File: src/rtl/shift_sequencer.sv
// Multi-cycle shifter driver: applies a 1-bit shift op `amount` times, one step per clock.
// Optional carry-out port enabled by defining SHIFT_COUT_EN.
module shift_sequencer #(
    parameter int WIDTH = 16,
    parameter int AMT_W = 4
) (
    input  logic             clk,
    input  logic             reset_n,
    input  logic             start,
    input  logic [WIDTH-1:0] in,
    input  logic [1:0]       shift,
    input  logic [AMT_W-1:0] amount,
    output logic             busy,
    output logic             done,
    output logic [WIDTH-1:0] sout
`ifdef SHIFT_COUT_EN
    ,
    output logic             cout
`endif
);

    typedef enum logic [1:0] {
        IDLE = 2'd0,
        RUN  = 2'd1,
        DONE = 2'd2
    } state_t;

    state_t           state, state_nxt;
    logic [AMT_W-1:0] count;
    logic [1:0]       op;
    logic             accept;

    function automatic logic [WIDTH-1:0] step(input logic [WIDTH-1:0] a, input logic [1:0] o);
        case (o)
            2'b01:   step = {a[WIDTH-2:0], 1'b0};
            2'b10:   step = {1'b0, a[WIDTH-1:1]};
            2'b11:   step = {a[WIDTH-1], a[WIDTH-1:1]};
            default: step = a;
        endcase
    endfunction

    // Starts arriving while RUN is in progress are dropped entirely.
    assign accept = start && (state != RUN);

    // NOTE: next-state is assigned a default before the case so no path leaves it
    // unassigned; otherwise synthesis infers a latch.
    always_comb begin
        state_nxt = state;
        case (state)
            IDLE, DONE: begin
                if (start)
                    state_nxt = (amount == '0) ? DONE : RUN;
                else
                    state_nxt = IDLE;
            end
            RUN: begin
                if (count == AMT_W'(1))
                    state_nxt = DONE;
            end
            default: state_nxt = IDLE;
        endcase
    end

    // NOTE: registers use non-blocking assignments so every flop samples the
    // pre-edge value of the others, matching real hardware.
    always_ff @(posedge clk or negedge reset_n) begin
        if (!reset_n) begin
            state <= IDLE;
            count <= '0;
            op    <= 2'b00;
            sout  <= '0;
        end else begin
            state <= state_nxt;
            if (accept) begin
                sout  <= in;
                op    <= shift;
                count <= amount;
            end else if (state == RUN) begin
                sout  <= step(sout, op);
                count <= count - AMT_W'(1);
            end
        end
    end

`ifdef SHIFT_COUT_EN
    always_ff @(posedge clk or negedge reset_n) begin
        if (!reset_n) begin
            cout <= 1'b0;
        end else if (accept) begin
            cout <= 1'b0;
        end else if (state == RUN) begin
            case (op)
                2'b01:        cout <= sout[WIDTH-1];
                2'b10, 2'b11: cout <= sout[0];
                default:      cout <= 1'b0;
            endcase
        end
    end
`endif

    assign busy = (state == RUN);
    assign done = (state == DONE);

endmodule

File: config.mk
export PLATFORM = asap7
export DESIGN_NAME = shift_sequencer
export DESIGN_NICKNAME = d
export VERILOG_FILES = /design/src/rtl/shift_sequencer.sv
export SDC_FILE = /design/constraint.sdc
export NUM_CORES = 1
export LEC_CHECK = 0
export ABC_AREA = 1
export BUFFER_PORTS_ARGS = -buffer_cell BUFx2_ASAP7_75t_R
export CORE_AREA = 1.2 1.2 10.1 6.8
export CORNER = BC
export CTS_BUF_LIST = BUFx8_ASAP7_75t_R
export DETAILED_ROUTE_END_ITERATION = 6
export DIE_AREA = 0 0 11.3 8
export GPL_ROUTABILITY_DRIVEN = 1
export PLACE_DENSITY_LB_ADDON = 0.08
export SLEW_MARGIN = 20
export SYNTH_ARGS = -nofsm -noshare
export SYNTH_HDL_FRONTEND = slang
export SYNTH_SLANG_ARGS = --single-unit
File: constraint.sdc
# times in ps, capacitances in fF
create_clock -name clk -period 220 [get_ports clk]
set_clock_uncertainty 10 [all_clocks]
set_input_delay 66 -clock clk [delete_from_list [all_inputs] [get_ports clk]]
set_output_delay 66 -clock clk [all_outputs]
set_load 1 [all_outputs]
File: asap7_excerpts/config.mk
# Some lines of asap7/config.mk
# A value set with ?= is a default, which the design's own settings replace.
export DONT_USE_CELLS          = *x1p*_ASAP7* *xp*_ASAP7*
export DONT_USE_CELLS          += SDF* ICG*
export PLACE_DENSITY ?= 0.60
export MIN_ROUTING_LAYER       ?= M2
export MIN_CLK_ROUTING_LAYER   ?= M4
export MAX_ROUTING_LAYER       ?= M7
File: asap7_excerpts/tech.lef
# Some lines of asap7/lef/asap7_tech_1x_201209.lef
LAYER M2
  TYPE ROUTING ;
  DIRECTION HORIZONTAL ;
  WIDTH 0.018 ;
  PITCH 0.045 0.036 ;
END M2
LAYER M3
  TYPE ROUTING ;
  DIRECTION VERTICAL ;
  PITCH 0.036 ;
  WIDTH 0.018 ;
END M3
LAYER M4
  TYPE ROUTING ;
  DIRECTION HORIZONTAL ;
  PITCH 0.048 ;
  WIDTH 0.024 ;
END M4
LAYER M5
  TYPE ROUTING ;
  DIRECTION VERTICAL ;
  PITCH 0.048 ;
  WIDTH 0.024 ;
END M5
LAYER M6
  TYPE ROUTING ;
  DIRECTION HORIZONTAL ;
  PITCH 0.064 ;
  WIDTH 0.032 ;
END M6
LAYER M7
  TYPE ROUTING ;
  DIRECTION VERTICAL ;
  PITCH 0.064 ;
  WIDTH 0.032 ;
  TYPE ROUTING ;
  DIRECTION VERTICAL ;
END M7
# Some lines of asap7/lef/asap7sc7p5t_28_R_1x_220121a.lef
SITE asap7sc7p5t
  CLASS CORE ;
  SIZE 0.054 BY 0.270 ;
END asap7sc7p5t
File: asap7_excerpts/setRC.tcl
# Some lines of asap7/setRC.tcl
# Resistance in kohm and capacitance in fF, per um of wire. Final timing uses extracted values instead.
set_layer_rc -layer M2 -resistance 4.62311E-02 -capacitance 1.84542E-01
set_layer_rc -layer M3 -resistance 3.63251E-02 -capacitance 1.53955E-01
set_layer_rc -layer M4 -resistance 2.03083E-02 -capacitance 1.89434E-01
set_layer_rc -layer M5 -resistance 1.93005E-02 -capacitance 1.71593E-01
set_layer_rc -layer M6 -resistance 1.18619E-02 -capacitance 1.76146E-01
set_layer_rc -layer M7 -resistance 1.25311E-02 -capacitance 1.47030E-01
set_wire_rc -signal -resistance 3.23151E-02 -capacitance 1.73323E-01
set_wire_rc -clock -resistance 5.13971E-02 -capacitance 1.44549E-01
File: asap7_excerpts/cells.lib
/* Parts of the Liberty data used for synthesis and timing (excerpt, values as in the source). It
   holds, for a selection of cell families, the type with the most total area after synthesis of the
   first run. It also covers part of the worst setup path after layout of the first run. Delay
   tables are given for some arcs of that path, cut to the rows and columns near its slews and
   loads. The other tables are samples, cut to their first index points. Units and nominal
   conditions, the same in each file, are given once. Everything else is left out. */
/* asap7/lib/NLDM/asap7sc7p5t_AO_RVT_FF_nldm_211120.lib.gz */
library (asap7sc7p5t_AO_RVT_FF_nldm_211120) {
  delay_model : table_lookup;
  capacitive_load_unit (1,ff);
  leakage_power_unit : "1pW";
  time_unit : "1ps";
  voltage_unit : "1V";
  nom_temperature : 0;
  nom_voltage : 0.77;
  operating_conditions (PVT_0P77V_0C) {
    process : 1;
    temperature : 0;
    voltage : 0.77;
  }
  cell (AOI21x1_ASAP7_75t_R) {
    area : 0.11664;
    leakage_power () {
      value : 80.7926;
    }
    pin (Y) {
      direction : output;
      function : "(!A1 * !B) + (!A2 * !B)";
    }
    pin (A1) {
      direction : input;
      capacitance : 1.23979;
    }
    pin (A2) {
      direction : input;
      capacitance : 1.08977;
    }
    pin (B) {
      direction : input;
      capacitance : 1.24162;
    }
  }
}
/* asap7/lib/NLDM/asap7sc7p5t_INVBUF_RVT_FF_nldm_220122.lib.gz */
library (asap7sc7p5t_INVBUF_RVT_FF_nldm_211120) {
  lu_table_template (delay_template_7x7_x1) {
    variable_1 : input_net_transition;
    variable_2 : total_output_net_capacitance;
  }
  cell (BUFx2_ASAP7_75t_R) {
    area : 0.0729;
    pin (Y) {
      direction : output;
      function : "A";
      timing () {
        related_pin : "A";
        timing_sense : positive_unate;
        timing_type : combinational;
        cell_fall (delay_template_7x7_x1) {
          index_1 ("10, 20, 40, 80");
          index_2 ("1.44, 2.88");
          values ( \
            "15.033, 17.2451", \
            "18.1586, 20.3794", \
            "22.9131, 25.2633", \
            "29.5341, 32.0679" \
          );
        }
      }
    }
    pin (A) {
      direction : input;
      capacitance : 0.577042;
    }
  }
}
/* asap7/lib/NLDM/asap7sc7p5t_OA_RVT_FF_nldm_211120.lib.gz */
library (asap7sc7p5t_OA_RVT_FF_nldm_211120) {
  cell (OAI21x1_ASAP7_75t_R) {
    area : 0.11664;
    leakage_power () {
      value : 91.5746;
    }
    pin (Y) {
      direction : output;
      function : "(!A1 * !A2) + (!B)";
    }
    pin (A1) {
      direction : input;
      capacitance : 1.23921;
    }
    pin (A2) {
      direction : input;
      capacitance : 1.07892;
    }
    pin (B) {
      direction : input;
      capacitance : 1.37889;
    }
  }
}
/* asap7/lib/NLDM/asap7sc7p5t_SIMPLE_RVT_FF_nldm_211120.lib.gz */
library (asap7sc7p5t_SIMPLE_RVT_FF_nldm_250407) {
  lu_table_template (delay_template_7x7) {
    variable_1 : input_net_transition;
    variable_2 : total_output_net_capacitance;
  }
  power_lut_template (power_template_7x7) {
    variable_1 : input_transition_time;
    variable_2 : total_output_net_capacitance;
  }
  cell (NAND2x1_ASAP7_75t_R) {
    area : 0.08748;
    cell_leakage_power : 73.0228;
    leakage_power () {
      value : 73.0228;
    }
    pin (Y) {
      direction : output;
      function : "(!A) + (!B)";
      internal_power () {
        related_pin : "B";
        rise_power (power_template_7x7) {
          index_1 ("5, 10, 20");
          index_2 ("0.72, 1.44");
          values ( \
            "0.258992, 0.283162", \
            "0.236216, 0.257186", \
            "0.228164, 0.240709" \
          );
        }
      }
    }
    pin (A) {
      direction : input;
      capacitance : 1.07898;
    }
    pin (B) {
      direction : input;
      capacitance : 1.08055;
    }
  }
  cell (NOR2x1_ASAP7_75t_R) {
    area : 0.08748;
    cell_leakage_power : 45.8729;
    leakage_power () {
      value : 45.8729;
    }
    pin (Y) {
      direction : output;
      function : "(!A * !B)";
    }
    pin (A) {
      direction : input;
      capacitance : 1.08944;
    }
    pin (B) {
      direction : input;
      capacitance : 1.10419;
    }
  }
  cell (NOR2x2_ASAP7_75t_R) {
    area : 0.1458;
    pin (Y) {
      direction : output;
      function : "(!A * !B)";
      timing () {
        related_pin : "A";
        timing_sense : negative_unate;
        timing_type : combinational;
        cell_fall (delay_template_7x7) {
          index_1 ("40, 80");
          index_2 ("5.76, 11.52, 23.04");
          values ( \
            "21.8272, 29.9906, 43.7167", \
            "28.4557, 39.1611, 55.9979" \
          );
        }
      }
    }
    pin (A) {
      direction : input;
      capacitance : 2.10831;
    }
    pin (B) {
      direction : input;
      capacitance : 2.22658;
    }
  }
}
/* asap7/lib/NLDM/asap7sc7p5t_SEQ_RVT_FF_nldm_220123.lib */
library (asap7sc7p5t_SEQ_RVT_FF_nldm_220123) {
  lu_table_template (delay_template_7x7) {
    variable_1 : input_net_transition;
    variable_2 : total_output_net_capacitance;
  }
  power_lut_template (passive_power_template_7x1) {
    variable_1 : input_transition_time;
  }
  cell (DFFASRHQNx1_ASAP7_75t_R) {
    area : 0.37908;
    leakage_power () {
      value : 190.671;
    }
    pin (QN) {
      direction : output;
      function : "IQN";
      timing () {
        related_pin : "CLK";
        timing_sense : non_unate;
        timing_type : rising_edge;
        cell_rise (delay_template_7x7) {
          index_1 ("10, 20");
          index_2 ("2.88, 5.76");
          values ( \
            "47.8334, 57.5094", \
            "50.5411, 60.2201" \
          );
        }
      }
    }
    pin (CLK) {
      direction : input;
      capacitance : 0.503152;
      internal_power () {
        when : "(!D * !RESETN * !SETN * !QN)";
        rise_power (passive_power_template_7x1) {
          index_1 ("5, 10");
          values ( \
            "0.3345, 0.32966" \
          );
        }
      }
    }
    pin (D) {
      direction : input;
      capacitance : 0.623429;
    }
    pin (RESETN) {
      direction : input;
      capacitance : 0.802909;
    }
    pin (SETN) {
      direction : input;
      capacitance : 1.16446;
    }
    ff (IQN,IQNN) {
      clear : "!SETN";
      clocked_on : "CLK";
      next_state : "!D";
      preset : "!RESETN";
    }
  }
}
# Cells and area after synthesis of the first run, for the excerpt's cell types

Cells by type:

| library cell     | count | area (µm²) |
|---|---|---|
| DFFASRHQNx1      | 24    | 9.098 |
| NAND2x1          | 44    | 3.849 |
| OAI21x1          | 23    | 2.683 |
| NOR2x1           | 27    | 2.362 |
| AOI21x1          | 18    | 2.100 |
| BUFx2            | 4     | 0.292 |
| NOR2x2           | 1     | 0.146 |
| other types (15) | 68    | 5.555 |
| all cells        | 209   | 26.084 |

# Worst setup path after layout of the first run, arc by arc

With extracted wires. A load is pins plus wire; the timer also models wire resistance, so a delay can differ from the table's value at that load.

Kind: reg2out
Launch clock arrival: 35.1 ps

Arcs:

| library cell | arc       | transitions  | wire delay to the input (ps) | input transition (ps) | load (fF) | arc delay (ps) |
|---|---|---|---|---|---|---|
| DFFASRHQNx1  | CLK -> QN | rise -> rise | 0.0                          | 13.8                  | 4.76      | 54.9 |
| NOR2x2       | A -> Y    | rise -> fall | 0.7                          | 40.1                  | 7.43      | 23.9 |
| BUFx2        | A -> Y    | fall -> fall | 0.6                          | 30.1                  | 1.24      | 20.2 |

Data arrival time: 135.6 ps
Required time: 144.0 ps
Path slack: 8.4 ps

==> results list, run 1 <==
* Placed standard-cell area: roughly 31 um2
- Element type at the critical path end: primary output
- Switching portion of total power: around 47%
- IO Pins: 43
- For this design the total switching power over the nets is about 0.00068 W.
* Drt drc: 0
- Tightest Hold Check Type: input pin to asynchronous set/reset pin
- Source-to-sink clock delay at the later pin of the worst-skew pair: approximately 35 ps
* Die Width: roughly 11 um
- Clock Tree Root: BUFx8_ASAP7_75t_R
* Area share of fa/ha/maj cells after synthesis: 0%
* CTS H-tree lvls: 1
* Setup tns final: 0 ps
- Data arrival time of the worst path: approximately 140 ps
- Dividing the detail-routed wire length by the instance count gives about 1.6 um.
* Worst reg2reg path endpoint: sout[4]$_DFFE_PN0P_
* Netlist cell types: 22
* Max-cap violations: 0
- Minimum setup slack after placement: ~21 ps
- Biggest area consumer among synthesized cells: DFFASRHQNx1_ASAP7_75t_R
* Number of warnings reported in the yosys synthesis log: 1
* Critical path startpoint: state[0]$_DFFE_PN0P_
- Post-synthesis compound-gate area fraction: around a quarter
- The tightest hold path in the finished design has a slack of approximately 30 ps.
- The flow ran to the end, and the final reports show no timing, DRC or antenna violations.
- The first global-routing pass estimated roughly 840 um of wire.
* Worst-margin pin slew: 82.0 ps
* Clock slew at reported path FFs: between 10 and 15 ps
- Worst path setup slack after routing: around 8.4 ps
- Reg2Reg Setup Slack: 33 ps
* CTS tree: done
- In this run the critical register-to-register path is launched from state[0]$_DFFE_PN0P_.
- Subtracting the final worst setup slack from the clock period gives 212 ps.
* Starting Density: ~55%
- At the worst endpoint, the required time is around 140 ps.
- After synthesis the netlist holds a flip-flop and latch count of 24.
* Relative max-transition margin: 74.4%
- Post-synthesis share of cell area spent on and, or, nand and nor gates: between 20% and 30%
- Clock power frac: about 8.4%
* Share of total power in combinational logic: 65.7%
* R2r worst-path depth: 5
- Routed M4 length: 46 um
* Num CTS Buffers: 3
- Count of final hold-check violations: 0
- The finished cells cover between 30 and 40 um2.
- Setup repair after global routing left no endpoint under its margin.
- Number of port buffers: 42
- No sink is reached through more buffers than the 2 on the longest clock path.
- The number of buffers and inverters on the critical path is 1.
- Traced cell by cell, the critical path runs through NOR2x2 -> BUFx2.
* Placeable core region: between 40 and 50 um2
- STA classifies the critical path startpoint as a flop.
- Clk sink count: 24
- Post-synthesis cell count: about 210
- After detailed routing, the M3 layer carries 206 um of wire.
- Via count: 1,930
- The die is approximately 8 um tall.
- Worst IR drop on VDD: approximately 13,000 uV
- Maximum number of pins on one net before global-route repair: 25
- Critical setup path kind: flop to primary output
- Synthesis-to-layout area growth: 22.4%
* Total die area: about 90 um2
* Vias in the first global route: between 1,500 and 2,000
- Dividing total power by cell area gives a power density of roughly 45,000 mW/mm2.
- Cell internal pwr: between 0.0007 and 0.0008 W
- Summing every instance area after synthesis gives around 26 um2.
- The final layout contains routed wiring with a total length of roughly 500 um.
- Power Total: approximately 0.0014 W
* Ranking of synthesized cells by area: DFFASRHQNx1_ASAP7_75t_R 35%, NAND2x1_ASAP7_75t_R 15%, OAI21x1_ASAP7_75t_R 10%
- In this run the static leakage power is ~16 nW.
* Post-synth top area share: 34.9%
- On the critical path the largest part of the delay comes from flip-flops.
- Global routing finished with a remaining overflow of 0.
* Final antenna diode count: 0
- After floorplanning, the core was divided into 20 placement rows.
- The post-route netlist has a little under a third of its cells at a drive strength greater than 1.
* ANT nets after route: 0
- Crit path max-delay cell type: DFFASRHQNx1_ASAP7_75t_R
- In this run, the number of DRC markers left after iteration 0 of detailed routing was 36.
- The net count of the finished layout is slightly above 300.
- CP peak stage delay: around 55 ps
- Largest family of logic cells by synthesized area: simple AND/OR/NAND/NOR gates
- Of the total synthesized cell area, the portion taken by XOR and XNOR cells is 1.23%.
- For this run, the register share of the synthesized area comes to between 30% and 40%.
- Fmax: 4730 MHz
- Finish-stage setup viols: 0
- GRT Resource Usage Total: under 10%
- Crit path max fanout: 6
- In the final routing, the length of wire on M2 measures roughly 220 um.
* Fin. max-slew vios: 0
- The first detailed-routing pass took 2 iterations.
* Period Utilization, post-route: about 96%
- Avg Cell Area, Syn: ~0.12 um2
- Sequential share of power: 26.0%
- DPL Wire Length: ~400 um
- Weighted congestion reported at the end of routability-driven placement: 0.571
- Via/cell ratio: between 6 and 7
-- worst max path at each step --
stage                                end  slack, ps  depth (start not counted)
floorplan           sout[11]$_DFFE_PN0P_         30                          6
global placement     sout[0]$_DFFE_PN0P_         24                          7
detailed placement   sout[0]$_DFFE_PN0P_         21                          7
CTS                                 busy         10                          2
global route                        busy          5                          2
finish                              busy          8                          2
-- cell usage in the layout (no fill, tap or decap), drive strengths merged --
master      n
AOI21      18
XOR2        1
OR2         1
OAI21      23
OAI22       1
BUF        54
NOR2       28
INV        28
XNOR2       1
NAND2      49
TIEHI      24
DFFASRHQN  24
AND3        2
OA21       14
AND2        4
AO21        5
-- power groups by stage --
stage | Combinational [W] | Clock [W] | Sequential (W)
after global routing | 0.000994 | 0.000125 | 0.000379
after CTS | 0.000947 | 0.000120 | 0.000373
after detailed placement | 0.000937 | 0 | 0.000380
final | 0.000942 | 0.000120 | 0.000373
after floorplan | 0.000786 | 0 | 0.000373
after global placement | 0.000931 | 0 | 0.000379
-- cell families after synthesis --
family	Yosys count
other	1
AND/OR/NAND/NOR	84
XOR/XNOR	2
AO/OA/AOI/OAI	61
flip-flops	24
buffers and inverters	37
-- through the flow --
stage | instances | util, %
after floorplan | 232 | -
after CTS | 317 | 66.7
final | 317 | 66.7
after global routing | 317 | 66.7
after global placement | 312 | 65.3
after detailed placement | 312 | 65.3
-- cells in the mapped netlist --
cell / instances
OAI22x1_ASAP7_75t_R: 1
XNOR2x2_ASAP7_75t_R: 1
NOR2x1_ASAP7_75t_R: 27
TIEHIx1_ASAP7_75t_R: 1
BUFx6f_ASAP7_75t_R: 1
DFFASRHQNx1_ASAP7_75t_R: 24
OAI21x1_ASAP7_75t_R: 23
OA21x2_ASAP7_75t_R: 14
AND3x1_ASAP7_75t_R: 2
NAND2x2_ASAP7_75t_R: 5
BUFx2_ASAP7_75t_R: 4
AOI21x1_ASAP7_75t_R: 18
AO21x1_ASAP7_75t_R: 5
OR2x2_ASAP7_75t_R: 1
NOR2x2_ASAP7_75t_R: 1
INVx1_ASAP7_75t_R: 24
BUFx3_ASAP7_75t_R: 4
BUFx5_ASAP7_75t_R: 1
INVx2_ASAP7_75t_R: 3
NAND2x1_ASAP7_75t_R: 44
XOR2x2_ASAP7_75t_R: 1
AND2x2_ASAP7_75t_R: 4
-- final cells by class --
class	count	area, um2
fillers	305	15.9
clock inverters	1	0.0729
inverters	27	1.22
clock buffers	3	0.525
tie cells	24	1.05
repair buffers	51	3.97
flip-flops and latches	24	9.10
multi-input cells	147	14.8
well taps	40	1.17
-- state kept, by name, indices dropped and copies added, names as in the netlist --
register / flops
sout: 16
op: 2
count: 4
state: 2
-- worst reg2reg max path, stage by stage (launching register included) --
cell and delay (ps):
DFFASRHQNx1_ASAP7_75t_R 56, NOR2x2_ASAP7_75t_R 22, NAND2x2_ASAP7_75t_R 22, NAND2x2_ASAP7_75t_R 31
NOR2x1_ASAP7_75t_R 20, AOI21x1_ASAP7_75t_R 12
-- per-layer routing --
layer	track usage [%]	vias to the layer above	share of wire, %
M1	-	764	-
M2	18.6	1033	44
M3	11.7	110	41
M4	3.01	23	9.2
M5	2.11	0	4.6
M6	0	0	0
M7	0	-	0
-- timing repair --
item                                    CTS  global route
setup buffers                             1             0
endpoints found under the setup margin    1             0
gates resized for setup                   0             0
hold buffers                              0             0
Power figures use the tool's default switching activity.
==> inputs of run 2 (changes only) <==
--- a/config.mk
+++ b/config.mk
@@ -9,10 +9,10 @@
 export BUFFER_PORTS_ARGS = -buffer_cell BUFx2_ASAP7_75t_R
 export CORE_AREA = 1.2 1.2 10.1 6.8
 export CORNER = BC
-export CTS_BUF_LIST = BUFx8_ASAP7_75t_R
+export CTS_BUF_LIST = BUFx4_ASAP7_75t_R BUFx8_ASAP7_75t_R
 export DETAILED_ROUTE_END_ITERATION = 6
 export DIE_AREA = 0 0 11.3 8
-export GPL_ROUTABILITY_DRIVEN = 1
+export GPL_ROUTABILITY_DRIVEN = 0
 export PLACE_DENSITY_LB_ADDON = 0.08
 export SLEW_MARGIN = 20
 export SYNTH_ARGS = -nofsm -noshare
==> run 2 against run 1 <==
  * Worst hold slack got worse by 7.3 ps
  * Clock power is 26% lower
  * Setup slack improved by 0.80 ps
  * Non-clock buffer count rose by 3
  * Wire length unchanged
  * Combinational power is 2.2% higher
  * First-iteration DRC count shrank 36%
  * Sequential cell count stayed put
  * Count of clock-buffer cells in the layout stayed put
  * Design area grew 0.14%
==> results list, run 2 (synthesized netlist as in run 1, its figures left out) <==
- Worst-margin pin slew: just over 80 ps
- Num CTS Buffers: 3
- No sink is reached through more buffers than the 2 on the longest clock path.
* Worst IR drop on VDD: roughly 13,000 uV
- Total number of placement rows: 20
- Tightest Hold Check Type: input pin to asynchronous set/reset pin
* R2r worst-path depth: 7
* Vias in the first global route: 1,828
- Headroom to the max-slew limit came out at around three quarters.
- Summed over all nets, wire length on M3 after detailed routing comes to 206 um.
- For this run, the top clock speed supported by timing is 4740 MHz.
- Power Dens Cells: around 44,000 mW/mm2
- STA classifies the critical path endpoint as a primary output.
- The number of failing hold endpoints at the final stage is 0.
* Max-cap violations: 0
* CTS H-tree lvls: 1
- Routed M4 length: ~48 um
* Reg2Reg Setup Slack: 23 ps
* Critical setup path kind: flop to primary output
* Top library cells by usage in the layout, fill and taps aside: 44 x NAND2x1_ASAP7_75t_R, 42 x BUFx2_ASAP7_75t_R, 27 x NOR2x1_ASAP7_75t_R
- ANT nets after route: 0
- Global routing finished with a remaining overflow of 0.
- Setup tns final: 0 ps
- Number of flip-flops in the largest register: 16
* Source-to-sink clock delay at the later pin of the worst-skew pair: ~40 ps
- Crit path max fanout: 4
* Minimum setup slack after placement: between 20 and 25 ps
- IO Pins: 43
- For this run, design rule violations remaining after detail routing come to 0.
- Die Width: between 10 and 15 um
- Multi-input gate area in the final layout: between 10 and 15 um2
- For this configuration, the core starts out at a cell density of 54.5%.
* Fin. max-slew vios: 0
* GRT Resource Usage Total: slightly above 7%
* Period minus WS final: approximately 210 ps
* Share of final-layout standard cells stronger than drive strength 1: about a third
* Via/cell ratio: slightly above 6
* Hold-fix buffers, CTS: 0
- Clock Tree Root: BUFx4_ASAP7_75t_R
* Fill cell total of the finished layout: 302
* NumNets Final: 306
- Setup violations remaining at the end of the flow were counted as 0.
- The routed layout has 1,939 vias.
* Clk sink count: 24
- Worst path setup slack after routing: 9.20 ps
- Maximum number of pins on one net before global-route repair: 25
- Number of port buffers: 42
- After detailed routing, the total wire length is approximately 500 um.
* Result of the run: complete, no violations
- Wire length of the first global-routing pass: 840 um
* Leakage dissipation: roughly 16 nW
- WL per Instance: between 1.5 and 2 um
* Critical path startpoint: state[0]$_DFFE_PN0P_
* Placeable core region: 47.8 um2
* Final antenna diode count: 0
- First-pass iteration count of the detailed router: 2
- Register containing the most flip-flops in the final layout: sout
- Worst hold slack: approximately 23 ps
- Synthesis-to-layout area growth: 22.5%
- The die is about 8 um tall.
- Worst reg2reg path startpoint: state[0]$_DFFE_PN0P_
- Data arrival time of the worst path: about 130 ps
* M2 routed wirelength after detailed routing: 221 um
* DPL Wire Length: 407 um
- In the final layout, the registers with the most flip-flops are sout x16, count x4.
- Leading cell type in the layout, fill and taps excluded: NAND2x1_ASAP7_75t_R
* CTS tree: done
- The worst setup path is launched from a flop.
- After layout, the worst path uses a little over nine tenths of the clock period.
- Total die area: 90.4 um2
* Number of design-rule violations left by the first detailed-router iteration: 23
- Setup repair after global routing left no endpoint under its margin.
- For the worst setup path, the data required time is 144 ps.
- Sequential cell area: about 9 um2
- Clock slew at reported path FFs: between 20 and 25 ps
run 2: cell type report:
type | instances | area share [%]
clock buffers | 3 | 0.958
clock inverters | 1 | 0.228
inverters | 27 | 3.83
multi-input cells | 147 | 46.4
flip-flops and latches | 24 | 28.5
well taps | 40 | 3.65
tie cells | 24 | 3.28
repair buffers | 54 | 13.2
run 2: worst max-delay path, cell delays in order (launching register included):
cell and delay, ps:
DFFASRHQNx1_ASAP7_75t_R 48, BUFx3_ASAP7_75t_R 20, NOR2x2_ASAP7_75t_R 10, BUFx2_ASAP7_75t_R 15
run 2: what timing repair did:
action,CTS,global route
gates resized for setup,0,0
pin swaps,0,1
setup buffers,1,3
endpoints found under the setup margin,2,2
run 2: through the flow:
step                      total power, W  cells  area, um2  utilization, %
final                            0.00142    320       32.0            66.8
after global routing             0.00148    320       32.0            66.8
after CTS                        0.00141    317       31.7            66.3
after detailed placement         0.00132    312       31.2            65.3
after global placement           0.00131    312       31.2            65.3
after floorplan                  0.00116    232       27.1               -
run 2: path summary, 6_finish.rpt:
| check | to |
|---|---|
| min reg2reg | sout[15]$_DFFE_PN0P_ |
| max in group asynchronous | sout[2]$_DFFE_PN0P_ |
| min in group clk | op[0]$_DFFE_PN0P_ |
| min | sout[11]$_DFFE_PN0P_ |
| max | busy |
| max reg2reg | sout[4]$_DFFE_PN0P_ |
run 2: power by group:
group | leakage, nW | internal, W | total, W | switching, W
Sequential | 2.81 | 0.000294 | 0.000368 | 0.0000739
Clock | 0.277 | 0.0000355 | 0.0000890 | 0.0000535
Combinational | 12.6 | 0.000408 | 0.000963 | 0.000555
Total | 15.7 | 0.000737 | 0.00142 | 0.000683
run 2: routing by layer:
metal | up-vias | global-route usage (%) | share of wire (%)
M7 | - | 0 | 0
M5 | 0 | 1.83 | 4.6
M3 | 106 | 11.7 | 41
M4 | 23 | 3.14 | 9.6
M2 | 1040 | 18.6 | 44
M6 | 0 | 0 | 0
M1 | 770 | - | -
==> inputs of run 3 (changes only) <==
--- a/config.mk
+++ b/config.mk
@@ -13,7 +13,7 @@
 export DETAILED_ROUTE_END_ITERATION = 6
 export DIE_AREA = 0 0 11.3 8
 export GPL_ROUTABILITY_DRIVEN = 0
-export PLACE_DENSITY_LB_ADDON = 0.08
+export PLACE_DENSITY = 0.85
 export SLEW_MARGIN = 20
 export SYNTH_ARGS = -nofsm -noshare
 export SYNTH_HDL_FRONTEND = slang
==> run 3 against run 2 <==
  * Combinational power down 0.8%
  * First-iteration DRC count down 48%
  * Sequential share of layout area about the same
  * Power up 0.77%
  * Wire length up 3.6%
  * Design area about the same
  * Die area unchanged
  * Final cell count unchanged
  * Sequential cell count unchanged
  * Utilization about the same
  * Largest cell class unchanged
==> results list, run 3 (synthesized netlist as in run 1, its figures left out) <==
- The top cell types in the final layout, fill and taps aside, are 44 x NAND2x1_ASAP7_75t_R, 42 x BUFx2_ASAP7_75t_R, 27 x NOR2x1_ASAP7_75t_R.
- The first routing iteration left 12 violations.
- Setup tns final: 0 ps
- Wire segments on M3 add up to approximately 230 um in the final route.
* Relative max-transition margin: 75.0%
- Via/cell ratio: 6.16
- Clock tree synthesis inserted a total of 3 buffers.
- The floorplan has 20 rows.
- After detailed routing, the wire length on M2 is 199 um.
- Summed over all layers, the global routing overflow is 0.
- Tightest Hold Check Type: input pin to asynchronous set/reset pin
- The register with the most flip-flops in the layout has 16 of them.
- The number of failing hold endpoints at the final stage came to 0.
* Leading cell type in the layout, fill and taps excluded: NAND2x1_ASAP7_75t_R
- CTS tree: done
- The die is 8 um tall.
- Post-CTS Resized: 0
- Via count: between 1,500 and 2,000
* IO Pins: 43
- In this run the standard cell core region covers 47.8 um2.
* WL per Instance: around 1.6 um
* Registers with the highest flip-flop counts: sout x16, count x4
- In this run the tool buffered the top-level ports with 42 buffer cells.
- Drt drc: 0
- Clock Tree Root: BUFx4_ASAP7_75t_R
- At the end of the flow the core is filled with cells to roughly two thirds.
- Entering global routing, the biggest net connects 25 pins.
- Data arrival time of the worst path: approximately 140 ps
- Worst reg2reg path startpoint: state[0]$_DFFE_PN0P_
* Clk sink count: 24
* Finish-stage setup viols: 0
* Worst IR drop on VDD: around 14,000 uV
* ANT nets after route: 0
* Die Width: between 10 and 15 um
* Crit path max fanout: 3
- Share of final-layout standard cells stronger than drive strength 1: between 30% and 40%
* CTS H-tree lvls: 1
- Clock latency on the worst-skew pair, taken at its later pin, is approximately 40 ps.
- Critical path startpoint: state[1]$_DFFE_PN0P_
- Fin. max-slew vios: 0
* Critical setup path kind: flop to primary output
* Sort of element at the start of the critical path: flop
* Starting Density: between 50% and 60%
- Clock slew at reported path FFs: about 19 ps
* Synthesis-to-layout area growth: 22.5%
- Fmax: around 4700 MHz
- Max-cap violations: 0
- The floorplan step defined a die boundary enclosing 90.4 um2.
- At the worst endpoint, the required time is 144 ps.
- Detailed Route WL: roughly 520 um
- The net count of the finished layout is 306.
- Setup repair after global routing left no endpoint under its margin.
* Final antenna diode count: 0
- Leakage dissipation: about 16 nW
- GRT Resource Usage Total: 7.26%
* Period Utilization, post-route: 97.1%
* Fill cell total of the finished layout: between 200 and 300
- Power Dens Cells: about 45,000 mW/mm2
- Wire length of the first global-routing pass: approximately 860 um
- In this run the deepest clock path goes through 2 buffers.
* Routed M4 length: between 60 and 70 um
* Vias in the first global route: roughly 1,900
* DPL Wire Length: around 420 um
- Counting I/O delays and the setup requirement, the final critical path takes approximately 210 ps.
- STA classifies the critical path endpoint as a primary output.
- Register containing the most flip-flops in the final layout: sout
* Result of the run: complete, no violations
- Before CTS, the worst setup slack after placement is 15.3 ps.
* First-pass iteration count of the detailed router: 2
- In the post-route analysis, the smallest setup slack over all paths is 6.30 ps.
- Worst-margin pin slew: 80.0 ps
[run 3: cell types whose count changed in the layout (fill, tap and decap cells not counted)]
cell | before | now
BUFx8_ASAP7_75t_R | 0 | 1
BUFx6f_ASAP7_75t_R | 2 | 0
INVx3_ASAP7_75t_R | 1 | 0
BUFx3_ASAP7_75t_R | 10 | 12
[run 3: timing repair]
action | 4_1_cts | 5_1_grt
pin swaps | 0 | 0
endpoints found under the setup margin | 2 | 2
hold buffers | 0 | 0
setup buffers | 1 | 2
[run 3: final cells by class]
type | instances | area [um2] | share of cell area, %
Tap cell | 40 | 1.17 | 3.65
Timing Repair Buffer | 54 | 4.11 | 12.9
Sequential cell | 24 | 9.10 | 28.5
Multi-Input combinational cell | 147 | 14.8 | 46.4
Tie cell | 24 | 1.05 | 3.29
Inverter | 27 | 1.22 | 3.83
Clock buffer | 4 | 0.481 | 1.51
[run 3: worst max-delay path: stages (launching register included)]
cell and delay, ps:
DFFASRHQNx1_ASAP7_75t_R 51, BUFx3_ASAP7_75t_R 22, NOR2x1_ASAP7_75t_R 9, BUFx2_ASAP7_75t_R 14
[run 3: final timing paths]
| check | end | slack (ps) | depth (start not counted) |
|---|---|---|---|
| max | done | 6 | 3 |
| min | sout[12]$_DFFE_PN0P_ | 24 | 1 |
| max reg2reg | sout[6]$_DFFE_PN0P_ | 16 | 7 |
| min reg2reg | sout[15]$_DFFE_PN0P_ | 39 | 3 |
| max in group asynchronous | sout[1]$_DFFE_PN0P_ | 158 | 1 |
| min in group clk | op[1]$_DFFE_PN0P_ | 27 | 2 |
[run 3: power breakdown]
part / internal (W) / switching [W]
Combinational: 0.000401 / 0.000554
Sequential: 0.000294 / 0.0000783
Clock: 0.0000533 / 0.0000500
[run 3: metrics by stage]
| step | cell area (um2) | std cells | hold slack (ps) | total power, W |
|---|---|---|---|---|
| after floorplan | 27.1 | 232 | 35.6 | 0.00116 |
| after detailed placement | 31.2 | 313 | 38.2 | 0.00131 |
| after CTS | 31.8 | 318 | 25.0 | 0.00142 |
| final | 31.9 | 320 | 23.8 | 0.00143 |
| after global routing | 31.9 | 320 | 23.1 | 0.00149 |
| after global placement | 31.2 | 313 | 37.6 | 0.00130 |
[run 3: metal layers]
layer / up-vias / track usage, % / part of all wire [%]
M1: 770 / - / -
M2: 1040 / 18.0 / 38
M3: 134 / 13.0 / 44
M4: 26 / 2.56 / 12
M5: 0 / 2.20 / 4.4
M6: 0 / 0 / 0
M7: - / 0 / 0
